**src/rtl/mem_port_arbiter.sv**
```systemverilog
// -----------------------------------------------------------------------------
// mem_port_arbiter
//   Shares one single-ported unified memory bus between the instruction-fetch
//   requester and the data (MEM-stage) requester. One bus transaction is
//   outstanding at a time. Data has fixed priority over fetch. A fetch that a
//   branch redirect invalidates still completes on the bus, but its response
//   is swallowed. A WAIT phase that lasts too long is closed with a zero
//   response and a bus_err pulse.
//
// Ports
//   clk, rst               clock, asynchronous active-high reset
//   if_req_i / if_addr_i   fetch request (held until if_valid_o)
//   if_valid_o / if_rdata_o  one-cycle fetch response
//   mem_req_i, mem_we_i, mem_addr_i, mem_wdata_i, mem_be_i  data request
//   mem_valid_o / mem_rdata_o  one-cycle data response (load data / store ack)
//   flush_i                branch redirect, invalidates an outstanding fetch
//   bus_req_o, bus_we_o, bus_addr_o, bus_wdata_o, bus_be_o  bus request side
//   bus_gnt_i, bus_rvalid_i, bus_rdata_i                    bus response side
//   stall_if_o, stall_mem_o  combinational stall requests to the hazard unit
//   bus_err_o              one-cycle pulse on a timeout completion
// -----------------------------------------------------------------------------
module mem_port_arbiter #(
    parameter int AW      = 32,
    parameter int TIMEOUT = 255
) (
    input  logic          clk,
    input  logic          rst,
    input  logic          if_req_i,
    input  logic [AW-1:0] if_addr_i,
    output logic          if_valid_o,
    output logic [31:0]   if_rdata_o,
    input  logic          mem_req_i,
    input  logic          mem_we_i,
    input  logic [AW-1:0] mem_addr_i,
    input  logic [31:0]   mem_wdata_i,
    input  logic [3:0]    mem_be_i,
    output logic          mem_valid_o,
    output logic [31:0]   mem_rdata_o,
    input  logic          flush_i,
    output logic          bus_req_o,
    output logic          bus_we_o,
    output logic [AW-1:0] bus_addr_o,
    output logic [31:0]   bus_wdata_o,
    output logic [3:0]    bus_be_o,
    input  logic          bus_gnt_i,
    input  logic          bus_rvalid_i,
    input  logic [31:0]   bus_rdata_i,
    output logic          stall_if_o,
    output logic          stall_mem_o,
    output logic          bus_err_o
);

    typedef enum logic [1:0] {IDLE, ISSUE, WAIT} state_t;

    // Counter only needs to reach TIMEOUT-1: the terminal WAIT cycle is the
    // one in which the count already equals TIMEOUT-1.
    localparam int          CW      = (TIMEOUT > 1) ? $clog2(TIMEOUT) : 1;
    localparam bit          TO_EN   = (TIMEOUT != 0);
    localparam logic [CW-1:0] TO_LAST = CW'(TIMEOUT - 1);

    state_t          state_q, state_d;
    logic            owner_mem_q, owner_mem_d;   // 1 = data owns the bus
    logic            drop_q, drop_d;
    logic [CW-1:0]   cnt_q, cnt_d;
    logic            bus_req_q, bus_req_d;
    logic            bus_we_q, bus_we_d;
    logic [AW-1:0]   bus_addr_q, bus_addr_d;
    logic [31:0]     bus_wdata_q, bus_wdata_d;
    logic [3:0]      bus_be_q, bus_be_d;
    logic            if_valid_q, if_valid_d;
    logic [31:0]     if_rdata_q, if_rdata_d;
    logic            mem_valid_q, mem_valid_d;
    logic [31:0]     mem_rdata_q, mem_rdata_d;
    logic            bus_err_q, bus_err_d;

    logic            mem_elig;
    logic            if_elig;
    logic            to_hit;
    logic            fetch_killed;
    logic [31:0]     rsp_data;

    // A requester is not eligible in its own valid cycle, so a held request
    // is not re-issued. A fetch flushed in the arbitration cycle is stale.
    assign mem_elig     = mem_req_i & ~mem_valid_q;
    assign if_elig      = if_req_i & ~if_valid_q & ~flush_i;
    assign to_hit       = TO_EN && (cnt_q == TO_LAST);
    // A flush arriving in the very completion cycle also kills the response.
    assign fetch_killed = drop_q | flush_i;
    assign rsp_data     = bus_rvalid_i ? bus_rdata_i : 32'h0;

    always_comb begin
        state_d     = state_q;
        owner_mem_d = owner_mem_q;
        drop_d      = drop_q;
        cnt_d       = cnt_q;
        bus_req_d   = bus_req_q;
        bus_we_d    = bus_we_q;
        bus_addr_d  = bus_addr_q;
        bus_wdata_d = bus_wdata_q;
        bus_be_d    = bus_be_q;
        if_valid_d  = 1'b0;
        if_rdata_d  = if_rdata_q;
        mem_valid_d = 1'b0;
        mem_rdata_d = mem_rdata_q;
        bus_err_d   = 1'b0;

        case (state_q)
            IDLE: begin
                drop_d = 1'b0;
                if (mem_elig) begin
                    owner_mem_d = 1'b1;
                    bus_we_d    = mem_we_i;
                    bus_addr_d  = mem_addr_i;
                    bus_wdata_d = mem_wdata_i;
                    bus_be_d    = mem_be_i;
                    bus_req_d   = 1'b1;
                    state_d     = ISSUE;
                end else if (if_elig) begin
                    owner_mem_d = 1'b0;
                    bus_we_d    = 1'b0;
                    bus_addr_d  = if_addr_i;
                    bus_wdata_d = 32'h0;
                    bus_be_d    = 4'hF;
                    bus_req_d   = 1'b1;
                    state_d     = ISSUE;
                end
            end

            ISSUE: begin
                // bus_rvalid_i here is a bus protocol violation and is ignored.
                if (flush_i && !owner_mem_q) begin
                    drop_d = 1'b1;
                end
                if (bus_gnt_i) begin
                    bus_req_d = 1'b0;
                    cnt_d     = '0;
                    state_d   = WAIT;
                end
            end

            WAIT: begin
                if (bus_rvalid_i || to_hit) begin
                    state_d   = IDLE;
                    drop_d    = 1'b0;
                    bus_err_d = ~bus_rvalid_i;
                    if (owner_mem_q) begin
                        mem_valid_d = 1'b1;
                        mem_rdata_d = rsp_data;
                    end else if (!fetch_killed) begin
                        if_valid_d = 1'b1;
                        if_rdata_d = rsp_data;
                    end
                end else begin
                    cnt_d = cnt_q + CW'(1);
                    if (flush_i && !owner_mem_q) begin
                        drop_d = 1'b1;
                    end
                end
            end

            default: state_d = IDLE;
        endcase
    end

    always_ff @(posedge clk or posedge rst) begin
        if (rst) begin
            state_q     <= IDLE;
            owner_mem_q <= 1'b0;
            drop_q      <= 1'b0;
            cnt_q       <= '0;
            bus_req_q   <= 1'b0;
            bus_we_q    <= 1'b0;
            bus_addr_q  <= '0;
            bus_wdata_q <= 32'h0;
            bus_be_q    <= 4'h0;
            if_valid_q  <= 1'b0;
            if_rdata_q  <= 32'h0;
            mem_valid_q <= 1'b0;
            mem_rdata_q <= 32'h0;
            bus_err_q   <= 1'b0;
        end else begin
            state_q     <= state_d;
            owner_mem_q <= owner_mem_d;
            drop_q      <= drop_d;
            cnt_q       <= cnt_d;
            bus_req_q   <= bus_req_d;
            bus_we_q    <= bus_we_d;
            bus_addr_q  <= bus_addr_d;
            bus_wdata_q <= bus_wdata_d;
            bus_be_q    <= bus_be_d;
            if_valid_q  <= if_valid_d;
            if_rdata_q  <= if_rdata_d;
            mem_valid_q <= mem_valid_d;
            mem_rdata_q <= mem_rdata_d;
            bus_err_q   <= bus_err_d;
        end
    end

    assign bus_req_o   = bus_req_q;
    assign bus_we_o    = bus_we_q;
    assign bus_addr_o  = bus_addr_q;
    assign bus_wdata_o = bus_wdata_q;
    assign bus_be_o    = bus_be_q;
    assign if_valid_o  = if_valid_q;
    assign if_rdata_o  = if_rdata_q;
    assign mem_valid_o = mem_valid_q;
    assign mem_rdata_o = mem_rdata_q;
    assign bus_err_o   = bus_err_q;

    // IF also holds while a killed fetch is still draining from the bus.
    assign stall_mem_o = mem_req_i & ~mem_valid_q;
    assign stall_if_o  = (if_req_i & ~if_valid_q) | (~owner_mem_q & drop_q);

endmodule
```
**config.mk**
```make
export PLATFORM = asap7
export DESIGN_NAME = mem_port_arbiter
export DESIGN_NICKNAME = d
export VERILOG_FILES = /design/src/rtl/mem_port_arbiter.sv
export SDC_FILE = /design/constraint.sdc
export NUM_CORES = 1
export LEC_CHECK = 0
export ABC_AREA = 1
export BUFFER_PORTS_ARGS = -buffer_cell BUFx2_ASAP7_75t_R
export CORE_ASPECT_RATIO = 0.8
export CORE_MARGIN = 1
export CORE_UTILIZATION = 40
export CORNER = BC
export CTS_CLUSTER_DIAMETER = 40
export DETAILED_ROUTE_END_ITERATION = 10
export PLACE_DENSITY = 0.71
export SETUP_SLACK_MARGIN = 10.0
export SLEW_MARGIN = 30
export SYNTH_ARGS = -nofsm -noshare
export SYNTH_HDL_FRONTEND = slang
export SYNTH_SLANG_ARGS = --single-unit
```
**constraint.sdc**
```tcl
# times in ps, capacitances in fF
create_clock -name clk -period 480 [get_ports clk]
set_clock_uncertainty 20 [all_clocks]
set_input_delay 24 -clock clk [delete_from_list [all_inputs] [get_ports clk]]
set_output_delay 24 -clock clk [all_outputs]
set_load 0.5 [all_outputs]
```
**asap7_excerpts/config.mk**
```make
# From asap7/config.mk (excerpt)
# A value set with ?= is a default, which the design's own settings replace.
export DONT_USE_CELLS          = *x1p*_ASAP7* *xp*_ASAP7*
export DONT_USE_CELLS          += SDF* ICG*
export IO_PLACER_H             ?= M4
export IO_PLACER_V             ?= M5
export MIN_ROUTING_LAYER       ?= M2
export MIN_CLK_ROUTING_LAYER   ?= M4
export MAX_ROUTING_LAYER       ?= M7
```
**asap7_excerpts/tech.lef**
```lef
# From asap7/lef/asap7_tech_1x_201209.lef (excerpt)
LAYER M1
  TYPE ROUTING ;
  DIRECTION VERTICAL ;
  PITCH 0.036 ;
  WIDTH 0.018 ;
END M1
LAYER M2
  TYPE ROUTING ;
  DIRECTION HORIZONTAL ;
  WIDTH 0.018 ;
  PITCH 0.045 0.036 ;
END M2
LAYER M3
  TYPE ROUTING ;
  DIRECTION VERTICAL ;
  PITCH 0.036 ;
  WIDTH 0.018 ;
END M3
LAYER M4
  TYPE ROUTING ;
  DIRECTION HORIZONTAL ;
  PITCH 0.048 ;
  WIDTH 0.024 ;
END M4
LAYER M5
  TYPE ROUTING ;
  DIRECTION VERTICAL ;
  PITCH 0.048 ;
  WIDTH 0.024 ;
END M5
LAYER M6
  TYPE ROUTING ;
  DIRECTION HORIZONTAL ;
  PITCH 0.064 ;
  WIDTH 0.032 ;
END M6
LAYER M7
  TYPE ROUTING ;
  DIRECTION VERTICAL ;
  PITCH 0.064 ;
  WIDTH 0.032 ;
  TYPE ROUTING ;
  DIRECTION VERTICAL ;
END M7
# From asap7/lef/asap7sc7p5t_28_R_1x_220121a.lef (excerpt)
SITE asap7sc7p5t
  CLASS CORE ;
  SIZE 0.054 BY 0.270 ;
END asap7sc7p5t
```
**asap7_excerpts/setRC.tcl**
```tcl
# From asap7/setRC.tcl (excerpt)
# Resistance in kohm and capacitance in fF, per um of wire. Final timing uses extracted values instead.
set_layer_rc -layer M2 -resistance 4.62311E-02 -capacitance 1.84542E-01
set_layer_rc -layer M3 -resistance 3.63251E-02 -capacitance 1.53955E-01
set_layer_rc -layer M4 -resistance 2.03083E-02 -capacitance 1.89434E-01
set_layer_rc -layer M5 -resistance 1.93005E-02 -capacitance 1.71593E-01
set_layer_rc -layer M6 -resistance 1.18619E-02 -capacitance 1.76146E-01
set_layer_rc -layer M7 -resistance 1.25311E-02 -capacitance 1.47030E-01
set_wire_rc -signal -resistance 3.23151E-02 -capacitance 1.73323E-01
set_wire_rc -clock -resistance 5.13971E-02 -capacitance 1.44549E-01
```
**asap7_excerpts/cells.lib**
```liberty
/* An excerpt, not the whole library; the values are those that the flow read. Cells: for some kinds
   of gate, the type with the most instances after synthesis (run 1). It also covers part of the
   worst setup path after synthesis (run 1). Delay tables are given for some arcs of that path.
   Where several tables fit an arc's edges, the slowest sets its delay; tables that set no delay on
   this path are left out. The other tables are samples, cut to their first index points. All files
   have the units and conditions of the first. Other cells, attributes and tables are omitted. */
/* asap7/lib/NLDM/asap7sc7p5t_AO_RVT_FF_nldm_211120.lib.gz */
library (asap7sc7p5t_AO_RVT_FF_nldm_211120) {
  delay_model : table_lookup;
  capacitive_load_unit (1,ff);
  leakage_power_unit : "1pW";
  time_unit : "1ps";
  voltage_unit : "1V";
  nom_temperature : 0;
  nom_voltage : 0.77;
  operating_conditions (PVT_0P77V_0C) {
    process : 1;
    temperature : 0;
    voltage : 0.77;
  }
  cell (AOI21x1_ASAP7_75t_R) {
    area : 0.11664;
    leakage_power () {
      value : 80.7926;
    }
    pin (Y) {
      direction : output;
      function : "(!A1 * !B) + (!A2 * !B)";
    }
    pin (A1) {
      direction : input;
      capacitance : 1.23979;
      rise_capacitance : 1.22328;
      fall_capacitance : 1.23979;
    }
    pin (A2) {
      direction : input;
      capacitance : 1.08977;
      rise_capacitance : 1.08884;
      fall_capacitance : 1.08977;
    }
    pin (B) {
      direction : input;
      capacitance : 1.24162;
      rise_capacitance : 1.24162;
      fall_capacitance : 1.23913;
    }
  }
}
/* asap7/lib/NLDM/asap7sc7p5t_INVBUF_RVT_FF_nldm_220122.lib.gz */
library (asap7sc7p5t_INVBUF_RVT_FF_nldm_211120) {
  cell (INVx1_ASAP7_75t_R) {
    area : 0.04374;
    leakage_power () {
      value : 32.6162;
    }
    pin (Y) {
      direction : output;
      function : "!A";
    }
    pin (A) {
      direction : input;
      capacitance : 0.683716;
      rise_capacitance : 0.683678;
      fall_capacitance : 0.683716;
    }
  }
}
/* asap7/lib/NLDM/asap7sc7p5t_OA_RVT_FF_nldm_211120.lib.gz */
library (asap7sc7p5t_OA_RVT_FF_nldm_211120) {
  lu_table_template (delay_template_7x7_x1) {
    variable_1 : input_net_transition;
    variable_2 : total_output_net_capacitance;
  }
  cell (OAI21x1_ASAP7_75t_R) {
    area : 0.11664;
    leakage_power () {
      value : 91.5746;
    }
    pin (Y) {
      direction : output;
      function : "(!A1 * !A2) + (!B)";
      timing () {
        related_pin : "B";
        timing_sense : negative_unate;
        timing_type : combinational;
        when : "(!A1 * A2)";
        cell_rise (delay_template_7x7_x1) {
          index_1 ("5, 10, 20, 40, 80, 160, 320");
          index_2 ("0.72, 1.44, 2.88, 5.76, 11.52, 23.04, 46.08");
          values ( \
            "4.5153, 5.54415, 7.57303, 11.4357, 19.1459, 34.3898, 64.7947", \
            "5.77036, 7.0775, 9.24196, 13.1404, 20.8487, 36.113, 66.6582", \
            "7.50921, 9.28714, 12.1151, 16.6274, 24.3531, 39.5391, 69.91", \
            "9.86958, 12.2873, 16.1448, 22.1334, 31.2917, 46.626, 77.0045", \
            "13.2078, 16.3835, 21.5228, 29.6533, 41.9807, 60.5372, 91.1939", \
            "17.9193, 22.0923, 29.0096, 39.9201, 56.6237, 81.5074, 118.539", \
            "24.5461, 30.0234, 39.1347, 53.7712, 76.0547, 110.118, 159.793" \
          );
        }
      }
    }
    pin (A1) {
      direction : input;
      capacitance : 1.23921;
      rise_capacitance : 1.23921;
      fall_capacitance : 1.22492;
    }
    pin (A2) {
      direction : input;
      capacitance : 1.07892;
      rise_capacitance : 1.07761;
      fall_capacitance : 1.07892;
    }
    pin (B) {
      direction : input;
      capacitance : 1.37889;
      rise_capacitance : 1.37827;
      fall_capacitance : 1.37889;
    }
  }
}
/* asap7/lib/NLDM/asap7sc7p5t_SIMPLE_RVT_FF_nldm_211120.lib.gz */
library (asap7sc7p5t_SIMPLE_RVT_FF_nldm_250407) {
  lu_table_template (delay_template_7x7) {
    variable_1 : input_net_transition;
    variable_2 : total_output_net_capacitance;
  }
  cell (NAND2x1_ASAP7_75t_R) {
    area : 0.08748;
    cell_leakage_power : 73.0228;
    leakage_power () {
      value : 73.0228;
    }
    pin (Y) {
      direction : output;
      function : "(!A) + (!B)";
    }
    pin (A) {
      direction : input;
      capacitance : 1.07898;
      rise_capacitance : 1.07898;
      fall_capacitance : 1.04531;
    }
    pin (B) {
      direction : input;
      capacitance : 1.08055;
      rise_capacitance : 1.07894;
      fall_capacitance : 1.08055;
    }
  }
  cell (NAND3x1_ASAP7_75t_R) {
    area : 0.16038;
    pin (Y) {
      direction : output;
      function : "(!A) + (!B) + (!C)";
      timing () {
        related_pin : "C";
        timing_sense : negative_unate;
        timing_type : combinational;
        cell_rise (delay_template_7x7) {
          index_1 ("5, 10, 20, 40, 80, 160, 320");
          index_2 ("0.72, 1.44, 2.88, 5.76, 11.52, 23.04, 46.08");
          values ( \
            "10.8829, 12.9302, 16.903, 24.6576, 39.9629, 70.4308, 131.238", \
            "12.5021, 14.5585, 18.5541, 26.3416, 41.675, 72.1383, 132.94", \
            "15.8824, 17.9823, 21.9882, 29.7872, 45.1398, 75.6338, 136.461", \
            "21.3146, 23.981, 28.7165, 36.8085, 52.1741, 82.6925, 143.536", \
            "29.3303, 32.8168, 38.9206, 49.321, 66.3438, 96.8911, 157.764", \
            "41.6878, 46.1812, 53.8823, 67.5979, 89.7058, 125.17, 186.273", \
            "61.5529, 67.1252, 77.2317, 94.8229, 123.673, 170.141, 242.451" \
          );
        }
      }
    }
    pin (A) {
      direction : input;
      capacitance : 1.42068;
      rise_capacitance : 1.41627;
      fall_capacitance : 1.42068;
    }
    pin (B) {
      direction : input;
      capacitance : 1.38196;
      rise_capacitance : 1.38196;
      fall_capacitance : 1.33708;
    }
    pin (C) {
      direction : input;
      capacitance : 1.33341;
      rise_capacitance : 1.33341;
      fall_capacitance : 1.28371;
    }
  }
}
/* asap7/lib/NLDM/asap7sc7p5t_SEQ_RVT_FF_nldm_220123.lib */
library (asap7sc7p5t_SEQ_RVT_FF_nldm_220123) {
  power_lut_template (passive_power_template_7x1) {
    variable_1 : input_transition_time;
  }
  cell (DFFASRHQNx1_ASAP7_75t_R) {
    area : 0.37908;
    leakage_power () {
      value : 190.671;
    }
    pin (QN) {
      direction : output;
      function : "IQN";
    }
    pin (CLK) {
      direction : input;
      capacitance : 0.503152;
      rise_capacitance : 0.503152;
      fall_capacitance : 0.502958;
      internal_power () {
        when : "(!D * !RESETN * !SETN * !QN)";
        rise_power (passive_power_template_7x1) {
          index_1 ("5, 10");
          values ( \
            "0.3345, 0.32966" \
          );
        }
      }
    }
    pin (D) {
      direction : input;
      capacitance : 0.623429;
      rise_capacitance : 0.623429;
      fall_capacitance : 0.620511;
    }
    pin (RESETN) {
      direction : input;
      capacitance : 0.802909;
      rise_capacitance : 0.802909;
      fall_capacitance : 0.800303;
    }
    pin (SETN) {
      direction : input;
      capacitance : 1.16446;
      rise_capacitance : 1.16211;
      fall_capacitance : 1.16446;
    }
    ff (IQN,IQNN) {
      clear : "!SETN";
      clocked_on : "CLK";
      next_state : "!D";
      preset : "!RESETN";
    }
  }
}
```
# --- Use of the excerpt's cells after synthesis (run 1) ---
synth_cell_usage:
  columns: ["cell_type", "count", "area_um2"]
  rows:
  - ["INVx1", 157, 6.867]
  - ["DFFASRHQNx1", 149, 56.483]
  - ["NAND2x1", 107, 9.360]
  - ["AOI21x1", 100, 11.664]
  - ["OAI21x1", 76, 8.865]
  - ["NAND3x1", 6, 0.962]
  - ["types not in the excerpt (23)", 196, 17.613]
  - ["all cells", 791, 111.814]

# --- Cell delays on the worst setup path before layout (run 1) ---
# Ideal clock, no wire load.
synth_path_start:
  path_type: "reg-to-reg"
  launch_clock_arrival_ps: 0.0
synth_arcs:
  columns: ["cell_type", "arc", "edge_in_out", "input_slew_ps", "load_cap_fF", "cell_delay_ps", "t_out_ps"]
  rows:
  - ["DFFASRHQNx1", "CLK->QN", "rise->rise", 0.0, 4.28, 49.5, 49.5]
  - ["INVx1", "A->Y", "rise->fall", 35.4, 2.36, 15.8, 65.2]
  - ["NAND3x1", "C->Y", "fall->rise", 19.5, 3.26, 22.8, 88.1]
  - ["OAI21x1", "A2->Y", "rise->fall", 30.7, 2.13, 13.0, 101.1]
  - ["NAND2x1", "B->Y", "fall->rise", 17.2, 1.27, 11.4, 112.5]
  - ["BUFx3", "A->Y", "rise->rise", 13.0, 8.86, 21.3, 133.9]
  - ["BUFx3", "A->Y", "rise->rise", 20.8, 10.79, 25.1, 159.0]
  - ["NAND2x1", "B->Y", "rise->fall", 24.7, 1.38, 10.3, 169.3]
  - ["OAI21x1", "B->Y", "fall->rise", 13.4, 0.62, 6.2, 175.4]
synth_capture:
  arrival_ps: 175.4
  required_ps: 444.7
  slack_ps: 269.3

==> flow_summary.yaml, run 1 <==
synthesis:
  synthDistinctLibCells: 29
  yosys-top-cells-area: "DFFASRHQNx1 (51%), AOI21x1 (10%), NAND2x1 (8.4%), OAI21x1 (7.9%), INVx1 (6.1%)"
  synth_top_area_cell: "DFFASRHQNx1"
  synth-seq-area-share: 0.505
  synthCells: 791
  netlist.area_leader.share: 0.505
  synth_warnings: 1
  synth_area_um2: 112
  syn_avg_cell_area_um2: 0.141
  yosys_register_bits: 149
clocking:
  tritoncts: "built"
  cts.sinks: 149
  clockRootBuffer: "BUFx4"
  clkTransAtPathRegs_ps: 14
  clock_path_buffers: 2
  numCtsBuffers: 17
  htree_levels: 4
  clkLatencyLatePin_ps: 63
critical_path:
  end_kind: "flop"
  max_stage_delay_ps: 58
  startpoint: "mem_valid_o$_DFF_PP0_"
  path_class: "flop to flop"
  rr_startpoint: "mem_valid_o$_DFF_PP0_"
  critical_path_buf_inv_count: 4
  cp_top_family: "buffers and inverters"
  cp_common_cell: "BUFx3"
  r2r_slack_ps: 155
  cpMaxStageDelayCell: "INVx2"
  cp-start-kind: "flop"
  crit_chain: "BUFx3 > AO32x1 > BUFx3 > NAND2x1 > INVx2 > AOI21x1 > BUFx2"
  cp_data_required_time_ps: 507
  worstPathArrival_ps: 352
  crit_fanout: 35
drt:
  vias: 10900
  wl_m2_um: 1070
  drtAntennaViolNets: 0
  drc: 0
  wl_per_cell_um: 1.81
  wl_m4_um: 334
  dr.pass1.iters: 4
  drtIter0Drc: 305
  dr_wl_m3_um: 1740
  wl_um: 3310
  vias_per_cell: 5.97
finish:
  syn2layout_area_growth_pct: 63.9
  fillCellCount: 1268
  utilization: 0.663
  drive_above_1_share: 0.500
  antennaDiodeCount: 0
  final_nets: 1849
die:
  start_util: 0.404
  die_h_um: 17.0
  die_w_um: 20.7
  rows: 55
  coreArea_um2: 277
  ios: 279
  die-area_um2: 351
global_routing:
  grt_pass1_wl_um: 4530
  grt_use_total: 0.0995
  grt_pass1_vias: 9229
  gr-total-overflow: 0
  grt_max_degree: 87
power:
  swShare: 0.379
  pwr_density_cell_nw_per_um2: 13200
  power_frac_clock: 0.189
  p_int_uw: 1500
  switchingPower_uw: 916
  p_leak_uw: 0.0900
  combPwrFrac: 0.503
  seq_power_share: 0.308
  max-vdd-ir-drop_mv: 5.01
timing:
  period_minus_slack_ps: 325
  fin_crit_sh: 0.677
  layout_setup_ws_ps: 155
  rsz0062_at_grt: "no"
  hold_viol_final: 0
  setup_viol: 0
  whs_ps: 1.11
  slew_viol_final: 0
  tightest_slew_ps: 156
  fmax_mhz: 3080
  relSlewSlack: 0.513
  finalSetupTns_ps: 0
place:
  place_congestion: 0.562
  numPortBuffers: 278
  pre_cts_ws_ps: 175
  hpwl_um: 1890
worst_hold_path:
  min_from: "mem_be_i[1]"
  hold_class: "primary input to flop"
run_status:
  status: "finished, final reports clean"
run:
  drv_cap: 0
[tightest hold or removal path: stages]
cell	delay, ps
BUFx2	11
BUFx2	12
BUFx2	12
INVx1	5
BUFx2	12
AOI22x1	6
BUFx2	13
[state kept, by name (all words and copies together), names as in the netlist]
register	flops
mem_rdata_o	32
bus_be_o	4
state_q	2
bus_wdata_o	32
mem_valid_o	1
cnt_q	8
owner_mem_q	1
if_rdata_o	32
if_valid_o	1
bus_we_o	1
bus_err_o	1
bus_addr_o	32
drop_q	1
bus_req_o	1
[what timing repair did]
item | CTS | global route
gates resized for setup | 0 | 0
hold endpoints to repair | 222 | 176
hold buffers | 264 | 249
setup buffers | 0 | 0
[power groups by stage]
stage | sequential, uW | clock (uW) | combinational, uW
3_3_place_gp | 752 | 0 | 917
6_report | 745 | 457 | 1220
5_1_grt | 752 | 477 | 1270
4_1_cts | 744 | 464 | 1070
2_1_floorplan | 747 | 0 | 657
3_5_place_dp | 754 | 0 | 924
[routing by layer]
metal,up-vias,track usage,share of wire
M1,4162,-,-
M2,5791,0.220,0.32
M3,779,0.199,0.53
M4,199,0.0406,0.10
M5,2,0.0299,0.050
M6,2,0,0
M7,-,0,0.00060
[synth_stat cells]
library cell / n
INVx2: 3
XOR2x2: 2
TIEHIx1: 1
DFFASRHQNx1: 149
INVx1: 157
OAI21x1: 76
NAND3x1: 6
BUFx4f: 3
AO21x1: 34
AND3x1: 68
NAND2x1: 107
INVx3: 1
AO22x1: 1
OA21x2: 3
BUFx2: 34
AND4x1: 1
OR3x1: 1
NOR3x1: 1
BUFx3: 11
NAND2x2: 1
NOR2x1: 9
AND2x2: 9
INVx4: 1
NOR2x2: 2
AOI21x1: 100
OA211x2: 1
AO32x1: 1
BUFx6f: 4
AOI22x1: 4
[per-stage QoR]
step	total power, uW	cells	area (um^2)
6_report	2420	1832	183
3_3_place_gp	1670	1285	139
5_1_grt	2500	1832	183
3_5_place_dp	1680	1285	139
2_1_floorplan	1400	939	118
4_1_cts	2280	1581	164
[cells in the final DEF, fill, tap and decap left out]
cell / n
BUFx2: 791
INVx1: 156
DFFASRHQNx1: 149
TIEHIx1: 149
NAND2x1: 105
AOI21x1: 100
OAI21x1: 76
AND3x1: 68
AO21x1: 34
BUFx10: 16
AND2x2: 9
NOR2x1: 9
BUFx3: 8
NAND3x1: 6
INVx4: 5
AOI22x1: 4
CKINVDCx5p33: 4
INVx2: 3
NAND2x2: 3
OA21x2: 3
NOR2x2: 2
INVx3: 2
XOR2x2: 2
INVx5: 2
CKINVDCx8: 2
CKINVDCx6p67: 2
BUFx16f: 2
BUFx6f: 2
AO32x1: 1
AND4x1: 1
NOR3x1: 1
OA211x2: 1
OR3x1: 1
AO22x1: 1
BUFx4: 1
BUFx8: 1
[worst paths after layout]
path | depth (start not counted) | end
setup / recovery | 7 | bus_addr_o[12]$_DFFE_PP0P_
hold / removal | 7 | bus_be_o[1]$_DFFE_PP0P_
setup reg to reg | 7 | bus_addr_o[12]$_DFFE_PP0P_
hold reg to reg | 1 | bus_req_o$_DFFE_PP0P_
max in group asynchronous | 8 | cnt_q[4]$_DFFE_PP0P_
min in group asynchronous | 7 | bus_addr_o[17]$_DFFE_PP0P_
[final cells by class]
cell class                      count  area [um^2]  area share
Tap cell                          110         3.21      0.0175
Tie cell                          149         6.52      0.0356
Clock inverter                     14         3.18      0.0173
Timing Repair Buffer              803         59.3       0.324
Sequential cell                   149         56.5       0.308
Inverter                          162         7.23      0.0395
Multi-Input combinational cell    427         43.8       0.239
Clock buffer                       18         3.54      0.0193
[logic make-up (layout without fill, tap and decap cells)]
family	count (synthesis)	after routing	share of synthesized area
AOI/OAI and AO/OA	220	220	0.221
buffers and inverters	214	997	0.104
and+or+nand+nor	205	205	0.167
DFF	149	149	0.505
xor gates and xnor gates	2	2	0.00287
other	1	149	0.000391
Power figures use the tool's default switching activity.
==> run 2: changes to the inputs <==
- ABC_AREA: 1 -> 0
- PLACE_DENSITY: 0.71 -> 0.72
- clock period: 480 -> 320 ps (I/O delays scaled with it)
==> flow_summary.yaml, run 2 <==
run_status:
  status: "complete, but fails checks"
  violations: "hold timing"
power:
  p_int_uw: 2470
  combPwrFrac: 0.464
  switchingPower_uw: 1160
  pwr_density_cell_nw_per_um2: 21700
  max-vdd-ir-drop_mv: 6.05
  power_frac_clock: 0.191
  swShare: 0.320
  seq_power_share: 0.345
  p_leak_uw: 0.0783
finish:
  final_common_cell: "BUFx2"
  drive_above_1_share: 0.565
  antennaDiodeCount: 0
  seqCellArea_um2: 56.5
  fillCellCount: 1125
  syn2layout_area_growth_pct: 71.5
  multi_input_area_um2: 30.4
  final_cell_mix: "BUFx2 (793), INVx1 (149), DFFASRHQNx1 (149), TIEHIx1 (149), AO32x1 (64)"
  final_nets: 1700
drt:
  dr_wl_m3_um: 1780
  wl_m2_um: 983
  vias_per_cell: 6.38
  wl_per_cell_um: 2.03
  top_layer_used: "M7"
  vias: 10700
  drtAntennaViolNets: 0
  dr.pass1.iters: 5
  wl_m4_um: 425
  drc: 0
  drtIter0Drc: 271
  wl_um: 3400
synthesis:
  yosys-top-cells-area: "DFFASRHQNx1 (58%), AO32x1 (7.6%), INVx1 (6.7%), AO22x1 (4.4%), OA21x2 (3.9%)"
  async_reset_ff_frac: 1.00
  synth-seq-area-share: 0.579
  synth_area_um2: 97.6
  synth_common_cells: "INVx1 (150), DFFASRHQNx1 (149), AO32x1 (64), BUFx2 (43), OR3x1 (41)"
  synth_top_area_cell: "DFFASRHQNx1"
  syn_avg_cell_area_um2: 0.152
  synthCells: 641
  synth_warnings: 1
  yosys_register_bits: 149
  synthDistinctLibCells: 27
  yosys.cell_count.top_type: "INVx1"
  netlist.area_leader.share: 0.579
  ys.flop_type: "DFFASRHQNx1"
timing:
  rsz0062_at_grt: "no"
  finalSetupTns_ps: 0
  fmax_mhz: 3570
  setup_viol: 0
  hold_viol_final: 4
  tightest_slew_ps: 165
  relSlewSlack: 0.484
  whs_ps: -18.2
  slew_viol_final: 0
  period_minus_slack_ps: 280
  fin_crit_sh: 0.875
clocking:
  post-cts-setup-buffer-count: 0
  clkLatencyLatePin_ps: 62
  tritoncts: "built"
  numCtsBuffers: 17
  cts.sinks: 149
  htree_levels: 4
  clockRootBuffer: "BUFx4"
  clock_path_buffers: 2
  clkTransAtPathRegs_ps: 13
die:
  die-area_um2: 311
  start_util: 0.408
  die_w_um: 19.5
  rows: 51
  coreArea_um2: 239
  die_h_um: 16.0
  ios: 279
critical_path:
  cp_data_required_time_ps: 357
  path_class: "flop to flop"
  rr_worst_depth: 4
  r2r_slack_ps: 40
  worstPathArrival_ps: 317
  end_kind: "flop"
  crit_fanout: 34
  r2r-end: "bus_wdata_o[24]$_DFFE_PP0P_"
  cp-start-kind: "flop"
  rr_startpoint: "state_q[1]$_DFFE_PP0P_"
worst_hold_path:
  min_from: "mem_wdata_i[17]"
  hold_end: "bus_wdata_o[17]$_DFFE_PP0P_"
  hold_class: "primary input to flop"
  holdPathStages: 5
global_routing:
  grt_use_total: 0.108
  gr-total-overflow: 0
  grt_pass1_wl_um: 4320
  grt_pass1_vias: 8487
  grt_max_degree: 64
place:
  hpwl_um: 1770
  numPortBuffers: 278
  place_congestion: 0.550
run:
  drv_cap: 0
## run 2: cell count changes after synthesis, sizes merged, moves of 32 or more
cell	delta
OAI21	-73
NAND2	-103
OR3	+40
AO32	+63
AO22	+32
AOI21	-99
OA21	+34
## run 2: cells by family after synthesis
family / count (synthesis) / synth area share
xor+xnor: 3 / 0.00493
other cells: 1 / 0.000448
compound gates: 182 / 0.209
flops: 149 / 0.579
simple gates: 106 / 0.0981
buf+inv: 200 / 0.109
## run 2: stage by stage
stage / util / std cells / setup WS (ps) / total power, uW / cell area (um^2)
3_3_place_gp: 0.519 / 1129 / 68.1 / 2520 / 124
2_1_floorplan: - / 789 / 114 / 2070 / 104
6_report: 0.699 / 1675 / 39.8 / 3630 / 167
5_1_grt: 0.699 / 1675 / 33.8 / 3740 / 167
4_1_cts: 0.614 / 1395 / 48.2 / 3430 / 147
3_5_place_dp: 0.519 / 1129 / 62.8 / 2530 / 124
## run 2: layer usage
layer	global-route usage	up-vias
M3	0.215	997
M1	-	3871
M4	0.0432	220
M7	0	-
M5	0.0440	2
M6	0	2
M2	0.227	5589
## run 2: power by group through the flow
| stage | clock [uW] | sequential [uW] | combinational (uW) |
|---|---|---|---|
| 6_report | 695 | 1250 | 1680 |
| 3_5_place_dp | 0 | 1260 | 1280 |
| 2_1_floorplan | 0 | 1240 | 829 |
| 5_1_grt | 718 | 1270 | 1760 |
| 4_1_cts | 696 | 1250 | 1490 |
| 3_3_place_gp | 0 | 1260 | 1260 |
## run 2: worst max-delay path, stage by stage, from the launching register on
cell	delay, ps
DFFASRHQNx1	61
NAND2x1	50
NOR2x1	76
AO22x1	42
BUFx2	15
## run 2: repair_timing
item | CTS | global route
hold endpoints to repair | 189 | 156
hold buffers | 234 | 280
setup endpoints to repair | 0 | 0
gates resized for setup | 0 | 0
## run 2: area by class of cell
type / instances / share of cell area
repair buffers: 802 / 0.351
well taps: 102 / 0.0178
clock buffers: 21 / 0.0247
inverters: 150 / 0.0394
multi-input cells: 291 / 0.182
clock inverters: 11 / 0.00889
flip-flops and latches: 149 / 0.338
tie cells: 149 / 0.0389
## run 2: worst max path at each step
stage	end	cells past startpoint	slack [ps]	start
floorplan	mem_rdata_o[0]$_DFFE_PP0P_	5	114	cnt_q[3]$_DFFE_PP0P_
global placement	bus_wdata_o[19]$_DFFE_PP0P_	3	68	state_q[1]$_DFFE_PP0P_
CTS	bus_wdata_o[21]$_DFFE_PP0P_	4	48	state_q[1]$_DFFE_PP0P_
detailed placement	bus_wdata_o[6]$_DFFE_PP0P_	3	63	state_q[1]$_DFFE_PP0P_
finish	bus_wdata_o[24]$_DFFE_PP0P_	4	40	state_q[1]$_DFFE_PP0P_
global route	bus_wdata_o[7]$_DFFE_PP0P_	4	34	state_q[1]$_DFFE_PP0P_
